===== src/rtl/des_pkg.sv =====
// des_pkg: shared DES constants and helpers.
//   - FSM state enum for the iterative engine
//   - permutation tables IP, IP_INV, E, P, PC1, PC2 (1-based, MSB = bit 1)
//   - S-boxes S1..S8 packed as 64 nibbles each, index = row*16 + col
//   - key rotation schedule and rotate helpers
//   - Feistel f-function built from the tables above
package des_pkg;

  typedef enum logic [1:0] {
    IDLE = 2'd0,
    BUSY = 2'd1,
    DONE = 2'd2
  } des_state_e;

  // Bit (j-1) set means round j rotates by one place, otherwise by two.
  localparam logic [15:0] SHIFT_ONE = 16'h8103;

  localparam logic [6:0] IP_TAB [64] = '{
    7'd58, 7'd50, 7'd42, 7'd34, 7'd26, 7'd18, 7'd10, 7'd2,
    7'd60, 7'd52, 7'd44, 7'd36, 7'd28, 7'd20, 7'd12, 7'd4,
    7'd62, 7'd54, 7'd46, 7'd38, 7'd30, 7'd22, 7'd14, 7'd6,
    7'd64, 7'd56, 7'd48, 7'd40, 7'd32, 7'd24, 7'd16, 7'd8,
    7'd57, 7'd49, 7'd41, 7'd33, 7'd25, 7'd17, 7'd9,  7'd1,
    7'd59, 7'd51, 7'd43, 7'd35, 7'd27, 7'd19, 7'd11, 7'd3,
    7'd61, 7'd53, 7'd45, 7'd37, 7'd29, 7'd21, 7'd13, 7'd5,
    7'd63, 7'd55, 7'd47, 7'd39, 7'd31, 7'd23, 7'd15, 7'd7};

  localparam logic [6:0] IP_INV_TAB [64] = '{
    7'd40, 7'd8, 7'd48, 7'd16, 7'd56, 7'd24, 7'd64, 7'd32,
    7'd39, 7'd7, 7'd47, 7'd15, 7'd55, 7'd23, 7'd63, 7'd31,
    7'd38, 7'd6, 7'd46, 7'd14, 7'd54, 7'd22, 7'd62, 7'd30,
    7'd37, 7'd5, 7'd45, 7'd13, 7'd53, 7'd21, 7'd61, 7'd29,
    7'd36, 7'd4, 7'd44, 7'd12, 7'd52, 7'd20, 7'd60, 7'd28,
    7'd35, 7'd3, 7'd43, 7'd11, 7'd51, 7'd19, 7'd59, 7'd27,
    7'd34, 7'd2, 7'd42, 7'd10, 7'd50, 7'd18, 7'd58, 7'd26,
    7'd33, 7'd1, 7'd41, 7'd9,  7'd49, 7'd17, 7'd57, 7'd25};

  localparam logic [6:0] E_TAB [48] = '{
    7'd32, 7'd1,  7'd2,  7'd3,  7'd4,  7'd5,  7'd4,  7'd5,
    7'd6,  7'd7,  7'd8,  7'd9,  7'd8,  7'd9,  7'd10, 7'd11,
    7'd12, 7'd13, 7'd12, 7'd13, 7'd14, 7'd15, 7'd16, 7'd17,
    7'd16, 7'd17, 7'd18, 7'd19, 7'd20, 7'd21, 7'd20, 7'd21,
    7'd22, 7'd23, 7'd24, 7'd25, 7'd24, 7'd25, 7'd26, 7'd27,
    7'd28, 7'd29, 7'd28, 7'd29, 7'd30, 7'd31, 7'd32, 7'd1};

  localparam logic [6:0] P_TAB [32] = '{
    7'd16, 7'd7,  7'd20, 7'd21, 7'd29, 7'd12, 7'd28, 7'd17,
    7'd1,  7'd15, 7'd23, 7'd26, 7'd5,  7'd18, 7'd31, 7'd10,
    7'd2,  7'd8,  7'd24, 7'd14, 7'd32, 7'd27, 7'd3,  7'd9,
    7'd19, 7'd13, 7'd30, 7'd6,  7'd22, 7'd11, 7'd4,  7'd25};

  localparam logic [6:0] PC1_TAB [56] = '{
    7'd57, 7'd49, 7'd41, 7'd33, 7'd25, 7'd17, 7'd9,
    7'd1,  7'd58, 7'd50, 7'd42, 7'd34, 7'd26, 7'd18,
    7'd10, 7'd2,  7'd59, 7'd51, 7'd43, 7'd35, 7'd27,
    7'd19, 7'd11, 7'd3,  7'd60, 7'd52, 7'd44, 7'd36,
    7'd63, 7'd55, 7'd47, 7'd39, 7'd31, 7'd23, 7'd15,
    7'd7,  7'd62, 7'd54, 7'd46, 7'd38, 7'd30, 7'd22,
    7'd14, 7'd6,  7'd61, 7'd53, 7'd45, 7'd37, 7'd29,
    7'd21, 7'd13, 7'd5,  7'd28, 7'd20, 7'd12, 7'd4};

  localparam logic [6:0] PC2_TAB [48] = '{
    7'd14, 7'd17, 7'd11, 7'd24, 7'd1,  7'd5,  7'd3,  7'd28,
    7'd15, 7'd6,  7'd21, 7'd10, 7'd23, 7'd19, 7'd12, 7'd4,
    7'd26, 7'd8,  7'd16, 7'd7,  7'd27, 7'd20, 7'd13, 7'd2,
    7'd41, 7'd52, 7'd31, 7'd37, 7'd47, 7'd55, 7'd30, 7'd40,
    7'd51, 7'd45, 7'd33, 7'd48, 7'd44, 7'd49, 7'd39, 7'd56,
    7'd34, 7'd53, 7'd46, 7'd42, 7'd50, 7'd36, 7'd29, 7'd32};

  localparam logic [255:0] SBOX [8] = '{
    256'hE4D12FB83A6C5907_0F74E2D1A6CB9538_41E8D62BFC973A50_FC8249175B3EA06D,
    256'hF18E6B34972DC05A_3D47F28EC01A69B5_0E7BA4D158C6932F_D8A13F42B67C05E9,
    256'hA09E63F51DC7B428_D709346A285ECBF1_D6498F30B12C5AE7_1AD069874FE3B52C,
    256'h7DE3069A1285BC4F_D8B56F03472C1AE9_A690CB7DF13E5284_3F06A1D8945BC72E,
    256'h2C417AB6853FD0E9_EB2C47D150FA3986_421BAD78F9C5630E_B8C71E2D6F09A453,
    256'hC1AF92680D34E75B_AF427C9561DE0B38_9EF528C3704A1DB6_432C95FABE17608D,
    256'h4B2EF08D3C975A61_D0B7491AE35C2F86_14BDC37EAF680592_6BD814A7950FE23C,
    256'hD2846FB1A93E50C7_1FD8A374C56B0E92_7B419CE206ADF358_21E74A8DFC90356B};

  function automatic logic [63:0] ip(input logic [63:0] d);
    logic [63:0] r;
    r = 64'd0;
    for (int unsigned i = 32'd0; i < 32'd64; i++) r[32'd63 - i] = d[32'd64 - 32'(IP_TAB[i])];
    return r;
  endfunction

  function automatic logic [63:0] ip_inv(input logic [63:0] d);
    logic [63:0] r;
    r = 64'd0;
    for (int unsigned i = 32'd0; i < 32'd64; i++) r[32'd63 - i] = d[32'd64 - 32'(IP_INV_TAB[i])];
    return r;
  endfunction

  function automatic logic [47:0] e_expand(input logic [31:0] d);
    logic [47:0] r;
    r = 48'd0;
    for (int unsigned i = 32'd0; i < 32'd48; i++) r[32'd47 - i] = d[32'd32 - 32'(E_TAB[i])];
    return r;
  endfunction

  function automatic logic [31:0] p_perm(input logic [31:0] d);
    logic [31:0] r;
    r = 32'd0;
    for (int unsigned i = 32'd0; i < 32'd32; i++) r[32'd31 - i] = d[32'd32 - 32'(P_TAB[i])];
    return r;
  endfunction

  function automatic logic [55:0] pc1(input logic [63:0] d);
    logic [55:0] r;
    r = 56'd0;
    for (int unsigned i = 32'd0; i < 32'd56; i++) r[32'd55 - i] = d[32'd64 - 32'(PC1_TAB[i])];
    return r;
  endfunction

  function automatic logic [47:0] pc2(input logic [55:0] d);
    logic [47:0] r;
    r = 48'd0;
    for (int unsigned i = 32'd0; i < 32'd48; i++) r[32'd47 - i] = d[32'd56 - 32'(PC2_TAB[i])];
    return r;
  endfunction

  // Outer bits select the row, inner four bits the column.
  function automatic logic [3:0] sbox(input int unsigned n, input logic [5:0] x);
    int unsigned pos;
    pos = 32'({x[5], x[0]}) * 32'd16 + 32'(x[4:1]);
    return SBOX[n][32'd255 - pos * 32'd4 -: 4];
  endfunction

  function automatic logic [31:0] feistel_f(input logic [31:0] r, input logic [47:0] k);
    logic [47:0] x;
    logic [31:0] s;
    x = e_expand(r) ^ k;
    s = 32'd0;
    for (int unsigned b = 32'd0; b < 32'd8; b++) s[32'd31 - b * 32'd4 -: 4] = sbox(b, x[32'd47 - b * 32'd6 -: 6]);
    return p_perm(s);
  endfunction

  // Out-of-range indices wrap harmlessly; they only occur outside BUSY.
  function automatic logic shift_is_two(input logic [4:0] j);
    return ~SHIFT_ONE[4'(j - 5'd1)];
  endfunction

  function automatic logic [27:0] rot_l(input logic [27:0] x, input logic two);
    return two ? {x[25:0], x[27:26]} : {x[26:0], x[27]};
  endfunction

  function automatic logic [27:0] rot_r(input logic [27:0] x, input logic two);
    return two ? {x[1:0], x[27:2]} : {x[0], x[27:1]};
  endfunction

endpackage


===== src/rtl/des_round.sv =====
// des_round: one combinational DES round including on-the-fly subkey.
//   l, r            : current Feistel halves
//   c, d            : current key halves
//   round_idx       : round number j (1..16)
//   decrypt         : 0 = rotate-then-use (K1..K16), 1 = use-then-rotate back (K16..K1)
//   l_next, r_next  : halves after the round
//   c_next, d_next  : key halves handed to the next round
module des_round
  import des_pkg::*;
(
  input  logic [31:0] l,
  input  logic [31:0] r,
  input  logic [27:0] c,
  input  logic [27:0] d,
  input  logic [4:0]  round_idx,
  input  logic        decrypt,
  output logic [31:0] l_next,
  output logic [31:0] r_next,
  output logic [27:0] c_next,
  output logic [27:0] d_next
);

  logic        two_s;
  logic [27:0] c_key_s;
  logic [27:0] d_key_s;
  logic [47:0] subkey_s;

  // Select subkey source halves and the halves passed on, per direction.
  always_comb begin
    two_s   = 1'b0;
    c_key_s = c;
    d_key_s = d;
    c_next  = c;
    d_next  = d;
    if (decrypt) begin
      // Decrypt walks the schedule backwards, so round j undoes shift 17-j.
      two_s   = shift_is_two(5'd17 - round_idx);
      c_key_s = c;
      d_key_s = d;
      c_next  = rot_r(c, two_s);
      d_next  = rot_r(d, two_s);
    end else begin
      two_s   = shift_is_two(round_idx);
      c_key_s = rot_l(c, two_s);
      d_key_s = rot_l(d, two_s);
      c_next  = c_key_s;
      d_next  = d_key_s;
    end
  end

  assign subkey_s = pc2({c_key_s, d_key_s});
  assign l_next   = r;
  assign r_next   = l ^ feistel_f(r, subkey_s);

endmodule


===== src/rtl/des_iter_core.sv =====
// des_iter_core: iterative DES encrypt/decrypt engine, ROUNDS_PER_CYCLE
// rounds per clock (1, 2, 4, 8 or 16), latency 16/ROUNDS_PER_CYCLE cycles.
//   CLK, RST_N                   : clock, async active-low reset
//   in_valid/in_ready            : input handshake (accepted only in IDLE)
//   in_data, in_key, in_decrypt  : block, key and direction, sampled on accept
//   out_valid/out_ready          : output handshake (result held until taken)
//   out_data                     : registered result block
module des_iter_core
  import des_pkg::*;
#(
  parameter int ROUNDS_PER_CYCLE = 1
) (
  input  logic        CLK,
  input  logic        RST_N,
  input  logic        in_valid,
  output logic        in_ready,
  input  logic [63:0] in_data,
  input  logic [63:0] in_key,
  input  logic        in_decrypt,
  output logic        out_valid,
  input  logic        out_ready,
  output logic [63:0] out_data
);

  localparam int       RPC   = ROUNDS_PER_CYCLE;
  localparam logic [4:0] RPC_W = 5'(ROUNDS_PER_CYCLE);

  if (!(RPC == 32'sd1 || RPC == 32'sd2 || RPC == 32'sd4 || RPC == 32'sd8 || RPC == 32'sd16)) begin : g_bad_rpc
    $error("des_iter_core: ROUNDS_PER_CYCLE must be 1, 2, 4, 8 or 16");
  end

  des_state_e  state_r;
  des_state_e  state_s;
  logic [4:0]  cnt_r;
  logic [31:0] l_r;
  logic [31:0] r_r;
  logic [27:0] c_r;
  logic [27:0] d_r;
  logic        mode_r;
  logic [63:0] out_data_r;
  logic        in_ready_r;
  logic        out_valid_r;
  logic        last_s;

  logic [31:0] l_s [0:RPC];
  logic [31:0] r_s [0:RPC];
  logic [27:0] c_s [0:RPC];
  logic [27:0] d_s [0:RPC];

  assign l_s[0] = l_r;
  assign r_s[0] = r_r;
  assign c_s[0] = c_r;
  assign d_s[0] = d_r;

  for (genvar k = 0; k < RPC; k++) begin : g_round
    des_round u_round (
      .l         (l_s[k]),
      .r         (r_s[k]),
      .c         (c_s[k]),
      .d         (d_s[k]),
      .round_idx (cnt_r + 5'(k) + 5'd1),
      .decrypt   (mode_r),
      .l_next    (l_s[k+1]),
      .r_next    (r_s[k+1]),
      .c_next    (c_s[k+1]),
      .d_next    (d_s[k+1])
    );
  end

  assign last_s = ((cnt_r + RPC_W) == 5'd16);

  // Next-state decode for the IDLE/BUSY/DONE handshake FSM.
  always_comb begin
    state_s = state_r;
    case (state_r)
      IDLE:    if (in_valid)  state_s = BUSY; else state_s = IDLE;
      BUSY:    if (last_s)    state_s = DONE; else state_s = BUSY;
      DONE:    if (out_ready) state_s = IDLE; else state_s = DONE;
      default: state_s = IDLE;
    endcase
  end

  // State register plus flopped handshake outputs decoded from next state.
  always_ff @(posedge CLK or negedge RST_N) begin
    if (!RST_N) begin
      state_r     <= IDLE;
      in_ready_r  <= 1'b1;
      out_valid_r <= 1'b0;
    end else begin
      state_r     <= state_s;
      in_ready_r  <= (state_s == IDLE);
      out_valid_r <= (state_s == DONE);
    end
  end

  // Datapath: load on accept, advance RPC rounds per BUSY cycle, capture result.
  always_ff @(posedge CLK or negedge RST_N) begin
    if (!RST_N) begin
      cnt_r      <= 5'd0;
      l_r        <= 32'd0;
      r_r        <= 32'd0;
      c_r        <= 28'd0;
      d_r        <= 28'd0;
      mode_r     <= 1'b0;
      out_data_r <= 64'd0;
    end else begin
      case (state_r)
        IDLE: begin
          if (in_valid) begin
            {l_r, r_r} <= ip(in_data);
            {c_r, d_r} <= pc1(in_key);
            mode_r     <= in_decrypt;
            cnt_r      <= 5'd0;
          end
        end
        BUSY: begin
          l_r   <= l_s[RPC];
          r_r   <= r_s[RPC];
          c_r   <= c_s[RPC];
          d_r   <= d_s[RPC];
          cnt_r <= cnt_r + RPC_W;
          // Final swap: preoutput is {R16, L16}.
          if (last_s) out_data_r <= ip_inv({r_s[RPC], l_s[RPC]});
        end
        default: begin
        end
      endcase
    end
  end

  assign in_ready  = in_ready_r;
  assign out_valid = out_valid_r;
  assign out_data  = out_data_r;

endmodule


===== config.mk =====
export PLATFORM = ihp-sg13g2
export DESIGN_NAME = des_iter_core
export DESIGN_NICKNAME = d
export VERILOG_FILES = /design/src/rtl/des_pkg.sv /design/src/rtl/des_round.sv /design/src/rtl/des_iter_core.sv
export SDC_FILE = /design/constraint.sdc
export NUM_CORES = 1
export LEC_CHECK = 0
export BUFFER_PORTS_ARGS = -buffer_cell sg13g2_buf_1
export CAP_MARGIN = 20
export CORE_ASPECT_RATIO = 0.9
export CORE_UTILIZATION = 62
export DETAILED_ROUTE_END_ITERATION = 16
export PLACE_DENSITY = 0.84
export SETUP_SLACK_MARGIN = 0.15
export SYNTH_ARGS = -nofsm -noshare
export SYNTH_HDL_FRONTEND = slang
export SYNTH_HIERARCHICAL = 1
export SYNTH_SLANG_ARGS = --single-unit

===== constraint.sdc =====
create_clock -name CLK -period 3.3 [get_ports CLK]
set_input_delay 0.66 -clock CLK [delete_from_list [all_inputs] [get_ports CLK]]
set_output_delay 0.66 -clock CLK [all_outputs]
set_load 0.01 [all_outputs]

[After elaboration in Yosys (flattened, before gate mapping)]
Memories as Yosys holds them, arrays and structs flattened.
Cells that the tools add are included.
Cells by class
  $add $sub $neg: 20
  magnitude comparators: 2
  eq/ne operators: 5
  shift operators: 8
  multiplexer cells: 24
  bitwise gates (word level): 2
  reductions and logical operators: 6
Operators with widths (number)
  indexed part select 259 x 33 -> 4 bit, first input constant: 8
  two-way mux 28 bit: 10
  subtractor 8 x 32 -> 32 bit, first input constant: 8
  one-hot mux 32 bit (2 select lines): 2
  one-hot mux 28 bit (2 select lines): 2
  two-way mux 32 bit: 2
  adder 6 x 4 -> 7 bit: 8
  XOR 48 bit: 1
  XOR 32 bit: 1
  < comparator 4 x 5 -> 1 bit, second input constant: 2
  one-hot mux 5 bit (2 select lines): 1
  subtractor 4 x 1 -> 4 bit, second input constant: 2
  one-hot mux 2 bit (3 select lines): 1
  AND reduction 2 bit: 3
  adder 5 x 1 -> 5 bit, second input constant: 1
  == test 5 bit, second input constant: 1
  two-way mux 5 bit: 1
  == test 2 bit, second input constant: 2
  logical NOT 2 bit: 2
  two-way mux 2 bit: 2
  subtractor 1 x 4 -> 4 bit, first input constant: 1
  two-way mux 1 bit: 3
  == test 2 x 1 -> 1 bit, second input constant: 1
  inequality test 2 bit, second input constant: 1
  nonzero test 2 bit: 1
Word-level totals
  register bits: 194
  bits in read-only memories: 32
  input port bits: 133
  output and inout bits: 66
  logic and storage cells: 79
  memories kept: 2
Memories
  (no name shown): words 16, width 1, read ports 1, clocked after memory_dff 0, write ports 0, line des_pkg.sv:140  | return ~SHIFT_ONE[4'(j - 5'd1)];
  (no name shown): words 16, width 1, read ports 1, clocked after memory_dff 0, write ports 0, line des_pkg.sv:140

[Depth between registers and ports, before layout]
Gate-level depths: netlist of the first run.
  depth after elaboration: 12
  gate-level depth with buffers: 20
  depth with buffers taken out: 15

[Cells and area by module]
The synthesis of the first run kept the hierarchy.
Modules (own cells, without submodules)
  des_round: instances 1, cells an instance 1635, area each 16518.2 um2, sequential area each 0.0 um2
  des_iter_core: instances 1, cells an instance 577, area each 15810.6 um2, sequential area each 9454.8 um2

[Worst setup path before layout of the first run]
OpenSTA, ideal clock, no wires.
  path type: flip-flop to flip-flop
  from: register cnt_r[0]
  to: register r_r[6]
  library setup time: 0.122 ns
  arrival time: 2.221 ns
  data required time: 3.178 ns
  path slack: 0.958 ns
  cell stages (with the launch flop): 18
  buffers on the path: 3
  period minus slack after synthesis: 2.342 ns
  cell sequence: dfrbpq_1 > nand3_1 > xnor2_1 > mux2_1 > buf_4 > or2_1 > buf_4 > a221oi_1 > xor2_1 > buf_8 > mux2_1 > a221oi_1 > nor2_1 > nor4_1 > o21ai_1 > xor2_1 > mux2_1 > mux2_1
RTL lines
  start: declaration: line des_iter_core.sv:34  | logic [4:0] cnt_r;
  start signal: assignment: line des_iter_core.sv:121  | cnt_r <= cnt_r + RPC_W;
  end signal: assignment: line des_iter_core.sv:110  | {l_r, r_r} <= ip(in_data);
  end signal: assignment: line des_iter_core.sv:118  | r_r <= r_s[RPC];
  end: declaration: line des_iter_core.sv:36  | logic [31:0] r_r;

==> summary.txt, run 1 <==
Worst setup path
  – Crit path DAT: 3370 ps
  – Worst-case reg-to-reg path depth: 19
  – CP Launch Type: flop
  – Top delay family on crit path: buffers and inverters
  – Worst path required time: 3560 ps
  – CP cell instances: nand3_1, xnor2_1, mux2_2, buf_1, buf_1, o21ai_1, nand3_1, buf_4, xor2_1, buf_1, buf_2, nor3_2, o21ai_1, a22oi_1, o21ai_1, a221oi_1, xor2_1, mux2_1, mux2_1
  – Critical-path top delay cell: dfrbpq_1
  – Setup crit end kind: flop
  – CP Max Fanout: 8
  – Crit path largest cell delay: 230 ps
  – Worst path bufs/invs: 5
  – FF-to-FF Start: cnt_r[1]$_DFFE_PN0P_
  – R2r setup slk: 190 ps
  – Crit Path Category: reg2reg
  – Worst reg2reg endpoint: r_r[31]$_DFFE_PN0P_

Placed design
  – PortBufs: 190
  – GP Congestion: 0.544
  – Pre-CTS setup slack: 96.7 ps
  – HPWL after DPL: 57,900 um

Clocking
  – Worst skew pair latency: 390 ps
  – Clk pin slew, worst setup/hold paths: about 30 ps
  – Total clock sinks: 193
  – Hold buffers post-CTS: 0
  – TritonCTS buffer count: 49
  – H-Tree Depth: 5
  – Root Buffer: buf_8
  – Buffer depth of the longest clock path: 3
  – CTS tree: built

Global route
  – First-pass GRT wire length: 117,000 um
  – Largest net degree at the start of global routing: 17
  – Tot GR Track Use: 14.1%
  – Initial antenna violation count: 0
  – GRT Metal3 Usage: 20.1%
  – Number of global-route vias before repair: 16,700
  – Grt total ovfl: 0
  – GR Util Metal4: 2.01%
  – Grt peak-use layer: Metal2
  – Metal2 usage: around 36%

Drt
  – Post-DR wirelength/cell: 31.3 um
  – DR pass1 iterations: 9
  – # DRC: 0
  – Antenna Violating Nets Remaining: 0
  – Mean number of vias per cell: 7.29
  – DRT iter0 DRCs: ~1,800
  – Routed wire length: slightly below 80,000 um
  – Via count: 18,500

Run
  – Max-cap violations: 0

Logic synthesis
  – Mapped Nets: about 2,300
  – YS warnings: 4
  – Mapped Area: 32,300 um2
  – Cells after Synth: 2,211
  – Post-synthesis average cell area: 14.6 um2

Floorplanning
  – Die area: 69,400 um2
  – FP Rows: 56
  – Die H: 252 um
  – Die Width: 276 um
  – Tap Cells: 0
  – Initial Utilization: 63.6%
  – Core ar.: 50,800 um2
  – IO Count: 199

Layout
  – Diodes inserted: 0
  – Nets@finish: 2,666
  – Area Overhead vs Synth: 9.09%
  – Fillers: 2,312
  – Layout cell share with drive strength beyond 1: 5.41%

Timing
  – RSZ-0062 raised after global routing: yes
  – Slew Limit Headroom: 81.1%
  – Worst clock skew: around 14 ps
  – Final setup violating endpoints: 0
  – Max-fanout violation count: 1
  – FMAX: 321 MHz
  – Final Hold Fails: 0
  – Worst-Margin Slew: about 470 ps
  – Max-slew violation count: 0
  – PnR worst setup slack: 186 ps
  – Setup tns final: 0 ps
  – Final Critical Period: 3110 ps
  – Fin crit share: between 90% and 100%

Worst hold path
  – Hold EP: l_r[5]$_DFFE_PN0P_
  – Worst hold stages: 2
  – Hold Path Class: reg2reg
  – Hold path start: l_r[5]$_DFFE_PN0P_

Status
  – Failing checks: fanout limit
  – Status: complete, but fails checks
-- placed cells by master (no fill, tap or decap), drive strengths merged, types with 48 or more instances in the layout --
cell / n
dfrbpq: 193
buf: 641
xnor2: 87
nor3: 62
a21oi: 133
nor2b: 48
a22oi: 53
xor2: 67
nand3: 87
mux2: 368
nand2b: 62
nor2: 190
nand2: 143
o21ai: 218
-- final cells by class --
type,count,area [um2],share of cell area [%]
Multi-Input combinational cell,1686,19700,55.8
Sequential cell,193,9450,26.8
Timing Repair Buffer,592,4560,12.9
Clock buffer,49,1500,4.27
Inverter,11,59.9,0.170
Clock inverter,1,5.44,0.0154
-- metrics by stage --
stage          utilization [%]  std cells  instance area [um2]  hold WS, ps
2_1_floorplan                -       2211                32300          280
3_3_place_gp              64.4       2368                32700          298
3_5_place_dp              64.4       2368                32700          299
4_1_cts                   67.5       2428                34300          307
5_1_grt                   69.4       2532                35300          324
6_report                  69.4       2532                35300          308
-- worst max path at each step --
stage | from | endpoint | slack [ps] | depth (start not counted)
3_3_place_gp | cnt_r[1]$_DFFE_PN0P_ | r_r[20]$_DFFE_PN0P_ | 260 | 15
5_1_grt | cnt_r[1]$_DFFE_PN0P_ | r_r[6]$_DFFE_PN0P_ | 10 | 18
4_1_cts | cnt_r[0]$_DFFE_PN0P_ | r_r[11]$_DFFE_PN0P_ | 160 | 18
6_report | cnt_r[1]$_DFFE_PN0P_ | r_r[31]$_DFFE_PN0P_ | 190 | 19
3_5_place_dp | cnt_r[1]$_DFFE_PN0P_ | r_r[3]$_DFFE_PN0P_ | 100 | 17
2_1_floorplan | cnt_r[0]$_DFFE_PN0P_ | r_r[6]$_DFFE_PN0P_ | 960 | 17
-- flip-flops by register name (all words and copies together), names as in the netlist --
register / cells
out_valid: 1
r_r: 32
c_r: 28
out_data: 64
in_ready: 1
d_r: 28
cnt_r: 5
l_r: 32
state_r: 1
mode_r: 1
-- tightest hold or removal path: stages, from the launching register on --
cell,delay (ps)
dfrbpq_1,180
o21ai_1,50
o21ai_1,40
-- timing repair --
item,CTS,global route
endpoints found under the setup margin,10,53
gates resized for setup,1,13
setup buffers,10,104
pin swaps,5,39
-- routing by layer --
metal   wire, um  vias to the layer above
Metal1         -                     8429
Metal4      9420                       64
Metal2     37700                     8558
Metal5       414                        -
Metal3     31600                     1401
Power of run 1 is not shown: default switching activity piles up to over one toggle a cycle in this logic, so the estimate is an artifact.
==> run 2: changes to the inputs <==
--- a/config.mk
+++ b/config.mk
@@ -7,2 +7,3 @@
 export LEC_CHECK = 0
+export ABC_AREA = 1
 export BUFFER_PORTS_ARGS = -buffer_cell sg13g2_buf_1
@@ -10,5 +11,5 @@
 export CORE_ASPECT_RATIO = 0.9
-export CORE_UTILIZATION = 62
+export CORE_UTILIZATION = 61
 export DETAILED_ROUTE_END_ITERATION = 16
-export PLACE_DENSITY = 0.84
+export PLACE_DENSITY = 0.83
 export SETUP_SLACK_MARGIN = 0.15
--- a/constraint.sdc
+++ b/constraint.sdc
@@ -3,2 +3,2 @@
 set_output_delay 0.66 -clock CLK [all_outputs]
-set_load 0.01 [all_outputs]
+set_load 0.005 [all_outputs]
==> run 2 against run 1 <==
Net effect:
- the run still ends with fanout limit unresolved
- utilization shrank 0.17 points
- synthesized area shrank 12%
- cell count grew 8.1%
- wire length shrank 9.8%
- die area shrank 8.7%
- global-route usage grew 0.45 points
- count of clock-buffer cells in the layout is the same
- clock skew shrank 3.3 ps
- critical path depth grew 4
- hold slack lost 24 ps
- sequential cell count is the same
- synthesized cell count grew 9.1%
==> summary.txt, run 2 <==
Worst setup path
  – Crit path DAT: ~3200 ps
  – Worst path required time: ~3600 ps
  – CP cell instances: nand3_1, nor2_2, nor2b_2, nand2b_2, buf_1, buf_1, nand3_1, nand3_1, nand2_1, xnor2_1, buf_1, nor2_1, nor2_2, nor2_1, nor2_1, nand2_1, nand2_1, nand2_1, nand2_1, nand2_1, nand2_1, nand4_1, nand2_1
  – FF-to-FF Start: cnt_r[0]$_DFFE_PN0P_
  – CP Max Fanout: 8
  – Critical-path top delay cell: dfrbpq_1
  – Worst path bufs/invs: 3
  – Most used cell, CP: nand2_1
  – CP Launch Type: flop
  – R2r setup slk: between 300 and 400 ps
  – Worst reg2reg endpoint: out_data[40]$_DFFE_PN0P_
  – Worst-case reg-to-reg path depth: 23
  – Stages on the worst setup path: 23
  – Setup crit end kind: flop
  – Crit path largest cell delay: 240 ps
  – Top delay family on crit path: simple AND/OR/NAND/NOR gates
  – Crit Path Category: reg2reg

Drt
  – DRT iter0 DRCs: 1,465
  – Metal2 wire length: about 35,000 um
  – Routed wire length: 71,400 um
  – # DRC: 0
  – Mean number of vias per cell: 6.56
  – DR pass1 iterations: 5
  – Post-DR wirelength/cell: 26.1 um
  – Metal4 routed wirelength: roughly 6700 um
  – Via count: 18,000
  – Antenna Violating Nets Remaining: 0
  – WL Metal3: between 20,000 and 30,000 um

Layout
  – Area Overhead vs Synth: 10.3%
  – Commonest cells after routing, fill and taps aside: 710 x nand2_1, 444 x buf_1, 370 x o21ai_1
  – Max reg flops: 64
  – Diodes inserted: 0
  – Nets@finish: 2,871
  – Layout cell share with drive strength beyond 1: 6.17%
  – Most common cell after layout, fill and taps aside: nand2_1

Clocking
  – Root Buffer: buf_8
  – Clk pin slew, worst setup/hold paths: roughly 30 ps
  – Worst skew pair latency: 380 ps
  – Total clock sinks: 193
  – Buffer depth of the longest clock path: 3
  – TritonCTS buffer count: 49
  – H-Tree Depth: 5
  – CTS tree: built
  – Hold buffers post-CTS: 0

Placed design
  – Pre-CTS setup slack: 368 ps
  – GP Congestion: 0.546
  – HPWL after DPL: roughly 57,000 um
  – PortBufs: 190

Logic synthesis
  – Ys flop type: dfrbpq_1
  – Post-synth top area share: 33.1%
  – Sequential fraction of the synthesis area: 33.1%
  – Mapped Nets: roughly 2,500
  – Yosys top cell by area: dfrbpq_1
  – Number of synthesized register bits: between 150 and 200
  – Mapped Area: 28,600 um2
  – Cells after Synth: roughly 2,400
  – Top-count cell post-synth: nand2_1
  – Top cells by count, synth: 710 x nand2_1, 370 x o21ai_1, 193 x dfrbpq_1
  – YS warnings: 4
  – Dominant cells by area after synthesis: dfrbpq_1 33%, nand2_1 18%, o21ai_1 12%
  – Post-synthesis average cell area: 11.9 um2
  – Netlist cell types: 29

Floorplanning
  – Die H: 240 um
  – Tap Cells: 0
  – Initial Utilization: 62.7%
  – Core ar.: 45,600 um2
  – FP Rows: 53
  – IO Count: 199
  – Die Width: about 260 um
  – Die area: 63,300 um2

Timing
  – Max-fanout violation count: 1
  – Final setup violating endpoints: 0
  – Worst clock skew: 11.0 ps
  – Fin crit share: between 80% and 90%
  – RSZ-0062 raised after global routing: no
  – Setup tns final: 0 ps
  – FMAX: 337 MHz
  – Worst-Margin Slew: 463 ps
  – Slew Limit Headroom: approximately four fifths
  – Final Hold Fails: 0
  – Max-slew violation count: 0
  – Final Critical Period: 2960 ps
  – PnR worst setup slack: 337 ps

Global route
  – Grt total ovfl: 0
  – Largest net degree at the start of global routing: 17
  – Initial antenna violation count: 0
  – Tot GR Track Use: 14.5%
  – Number of global-route vias before repair: 16,700
  – First-pass GRT wire length: about 110,000 um

Status
  – Failing checks: fanout limit
  – Status: complete, but fails checks

Worst hold path
  – Hold EP: out_data[59]$_DFFE_PN0P_
  – Worst hold stages: 2
  – Hold Path Class: reg2reg
  – Hold path start: out_data[59]$_DFFE_PN0P_

Run
  – Max-cap violations: 0
[run 2: cell types whose count changed in the layout (fill, tap and decap cells not counted), moves of 45 or more]
cell,change
nand2_1,+569
mux2_1,-366
o21ai_1,+152
inv_1,+112
nand3_1,+92
buf_1,-91
nand2_2,+72
nor3_1,-51
xor2_1,-50
a22oi_1,-49
nand4_1,+47
a21oi_1,+45
[run 2: kinds of logic after synthesis]
kind of cell,share of synthesized area (%)
flip-flops,33.1
multiplexers,0.0634
XOR/XNOR,4.31
AO/OA/AOI/OAI,17.8
AND/OR/NAND/NOR,35.3
buffers and inverters,9.42
[run 2: metrics by stage]
step | utilization, % | instances | instance area [um2] | hold slack (ps)
2_1_floorplan | - | 2413 | 28600 | 268
3_3_place_gp | 65.6 | 2668 | 29900 | 276
3_5_place_dp | 65.6 | 2668 | 29900 | 277
4_1_cts | 68.9 | 2718 | 31400 | 287
5_1_grt | 69.2 | 2737 | 31600 | 301
6_report | 69.2 | 2737 | 31600 | 284
[run 2: how the worst max path moves through the flow]
stage | startpoint | endpoint | slack [ps]
after global placement | cnt_r[0]$_DFFE_PN0P_ | out_data[20]$_DFFE_PN0P_ | 470
after global routing | cnt_r[0]$_DFFE_PN0P_ | out_data[40]$_DFFE_PN0P_ | 160
after CTS | cnt_r[0]$_DFFE_PN0P_ | r_r[21]$_DFFE_PN0P_ | 340
final | cnt_r[0]$_DFFE_PN0P_ | out_data[40]$_DFFE_PN0P_ | 340
after floorplan | cnt_r[0]$_DFFE_PN0P_ | out_data[48]$_DFFE_PN0P_ | 980
after detailed placement | cnt_r[0]$_DFFE_PN0P_ | r_r[21]$_DFFE_PN0P_ | 370
[run 2: metal layers]
layer	vias to the layer above	track usage (%)	share of wire [%]
Metal1	8705	-	-
Metal2	8252	37.2	49
Metal3	986	21.0	41
Metal4	22	1.62	9.3
Metal5	-	0	0.17
[run 2: final cells by class]
cell class,instances,area [um2]
Multi-Input combinational cell,1900,16500
Fill cell,2341,14000
Sequential cell,193,9450
Timing Repair Buffer,452,3310
Clock buffer,49,1500
Inverter,142,829
Clock inverter,1,5.44
[run 2: repair_timing]
action                                  in CTS  in global routing
gates resized for setup                      0                  2
endpoints found under the hold margin        0                  0
endpoints found under the setup margin       0                 21
setup buffers                                0                 19
[run 2: worst min-delay path, cell delays in order, from the launching register on]
cell	delay (ps)
dfrbpq_1	170
nand2_1	40
nand2_1	40
Power of run 2 is left out for the same reason.
==> run 3: changes to the inputs <==
Settings changed: CELL_PAD_IN_SITES_DETAIL_PLACEMENT from default to 1, CELL_PAD_IN_SITES_GLOBAL_PLACEMENT from default to 2, CORE_UTILIZATION 61 to 36, PLACE_DENSITY 0.83 to default, PLACE_DENSITY_LB_ADDON from default to 0.1, REMOVE_ABC_BUFFERS from default to 1.
==> run 3 against run 2 <==
Net effect:
- the run still ends with fanout limit unresolved
- worst setup slack better by 110 ps
- sequential share of layout area down 0.88 points
- first-iteration DRC count down 45%
- fmax up 3.7%
- count of clock-buffer cells in the layout unchanged
- utilization down 28 points
- clock skew down 6.0 ps
- die area up 59%
- critical path depth down 1
- largest cell class unchanged
- highest routed layer unchanged
==> summary.txt, run 3 (synthesis results as in run 2) <==
Worst setup path
  – CP Launch Type: flop
  – Worst path bufs/invs: 3
  – Crit path largest cell delay: 230 ps
  – Crit Path Category: reg2reg
  – FF-to-FF Start: cnt_r[0]$_DFFE_PN0P_
  – Worst Setup SP: cnt_r[0]$_DFFE_PN0P_
  – CP Max Fanout: 8
  – Crit path DAT: 3040 ps
  – Setup crit end kind: flop
  – Top delay family on crit path: simple AND/OR/NAND/NOR gates
  – Most used cell, CP: nand2_2
  – CP cell instances: nand3_1, nand2_1, nor2b_1, nand2b_2, buf_1, buf_1, nand3_1, nand3_1, nand2_2, xor2_1, buf_1, nor2_1, nor2_1, xor2_1, nand2_1, nand2_2, nand2_2, nand2_1, nand2_2, nand2_2, nand4_1, nand2_1
  – Worst path required time: between 3000 and 4000 ps
  – Critical-path top delay cell: dfrbpq_1

Floorplanning
  – Die Width: 332 um
  – Core ar.: 78,500 um2
  – FP Rows: 70
  – Initial Utilization: 36.4%
  – IO Count: a little under 200
  – Die H: 302 um
  – Tap Cells: 0
  – Die area: 100,000 um2

Layout
  – Utilization after layout: a little over 40%
  – Nets@finish: a little under 3,000
  – Commonest cells after routing, fill and taps aside: 710 x nand2_1, 445 x buf_1, 370 x o21ai_1
  – Area Overhead vs Synth: 13.7%
  – Final cell count without fillers: 2,756
  – Diodes inserted: 0
  – Layout cell share with drive strength beyond 1: 6.75%
  – Max reg flops: 64
  – Most common cell after layout, fill and taps aside: nand2_1

Drt
  – Mean number of vias per cell: slightly above 6
  – Routed wire length: ~81,000 um
  – DRT iter0 DRCs: roughly 800
  – DR pass1 iterations: 4
  – Via count: 16,900
  – # DRC: 0
  – Post-DR wirelength/cell: 29.5 um
  – Antenna Violating Nets Remaining: 0

Clocking
  – Root Buffer: buf_16
  – Clk pin slew, worst setup/hold paths: around 20 ps
  – Worst skew pair latency: 310 ps
  – Total clock sinks: 193
  – TritonCTS buffer count: 49
  – H-Tree Depth: 5
  – Buffer depth of the longest clock path: 3
  – CTS tree: built
  – Hold buffers post-CTS: 0

Timing
  – RSZ-0062 raised after global routing: yes
  – Worst Hold Slack: 282 ps
  – Worst clock skew: around 5 ps
  – Final setup violating endpoints: 0
  – FMAX: 350 MHz
  – Final Hold Fails: 0
  – Setup tns final: 0 ps
  – Max-slew violation count: 0
  – Fin crit share: 86.6%
  – Final Critical Period: about 2900 ps
  – Worst-Margin Slew: 716 ps
  – Slew Limit Headroom: 71.5%
  – Max-fanout violation count: 1

Status
  – Failing checks: fanout limit
  – Status: complete, but fails checks

Placed design
  – PortBufs: 190
  – GP Congestion: 0.511
  – HPWL after DPL: 67,100 um
  – Placed insts: 2,676

Worst hold path
  – Hold path start: out_data[54]$_DFFE_PN0P_
  – Hold Path Class: reg2reg

Global route
  – Number of global-route vias before repair: 18,100
  – Initial antenna violation count: 0
  – Tot GR Track Use: between 10% and 20%
  – First-pass GRT wire length: around 120,000 um
  – Largest net degree at the start of global routing: 17
  – Grt total ovfl: 0

Run
  – Max-cap violations: 0
-- run 3: cell count changes in the layout (fill, tap and decap cells not counted), sizes merged --
cell  previous run  this run
buf            501       520
-- run 3: worst paths after layout --
check / to / slack [ps] / depth (start not counted)
min in group asynchronous: l_r[10]$_DFFE_PN0P_ / 800 / 1
worst max register to register: out_data[48]$_DFFE_PN0P_ / 440 / 22
worst min register to register: out_data[54]$_DFFE_PN0P_ / 280 / 2
max in group asynchronous: out_data[63]$_DFFE_PN0P_ / 1810 / 5
worst max-delay path: out_data[48]$_DFFE_PN0P_ / 440 / 22
worst min-delay path: out_data[54]$_DFFE_PN0P_ / 280 / 2
-- run 3: timing repair --
item / CTS / global route
setup endpoints to repair: 0 / 38
setup buffers: 0 / 30
resized for setup: 0 / 1
-- run 3: tightest hold or removal path: cells and delay by family (launching register included) --
family,cells,cell delay (ps)
flops,1,170
simple gates,2,80
-- run 3: metal layers --
metal	wire length, um	global-route usage (%)
Metal5	49	0
Metal4	1010	0
Metal3	38700	18.1
Metal2	41400	24.6
-- run 3: final cells by class --
type / instances / area (um2)
Timing Repair Buffer: 471 / 3550
Sequential cell: 193 / 9450
Clock buffer: 49 / 2220
Multi-Input combinational cell: 1900 / 16400
Clock inverter: 1 / 5.44
Inverter: 142 / 829
Fill cell: 5978 / 46000
-- run 3: through the flow --
stage / worst slack (ps) / cell area (um2)
after global routing: 117 / 32500
final: 443 / 32500
after global placement: 431 / 30000
after detailed placement: 369 / 30000
after CTS: 358 / 32300
after floorplan: -4620 / 26700
Power of run 3 is left out for the same reason.
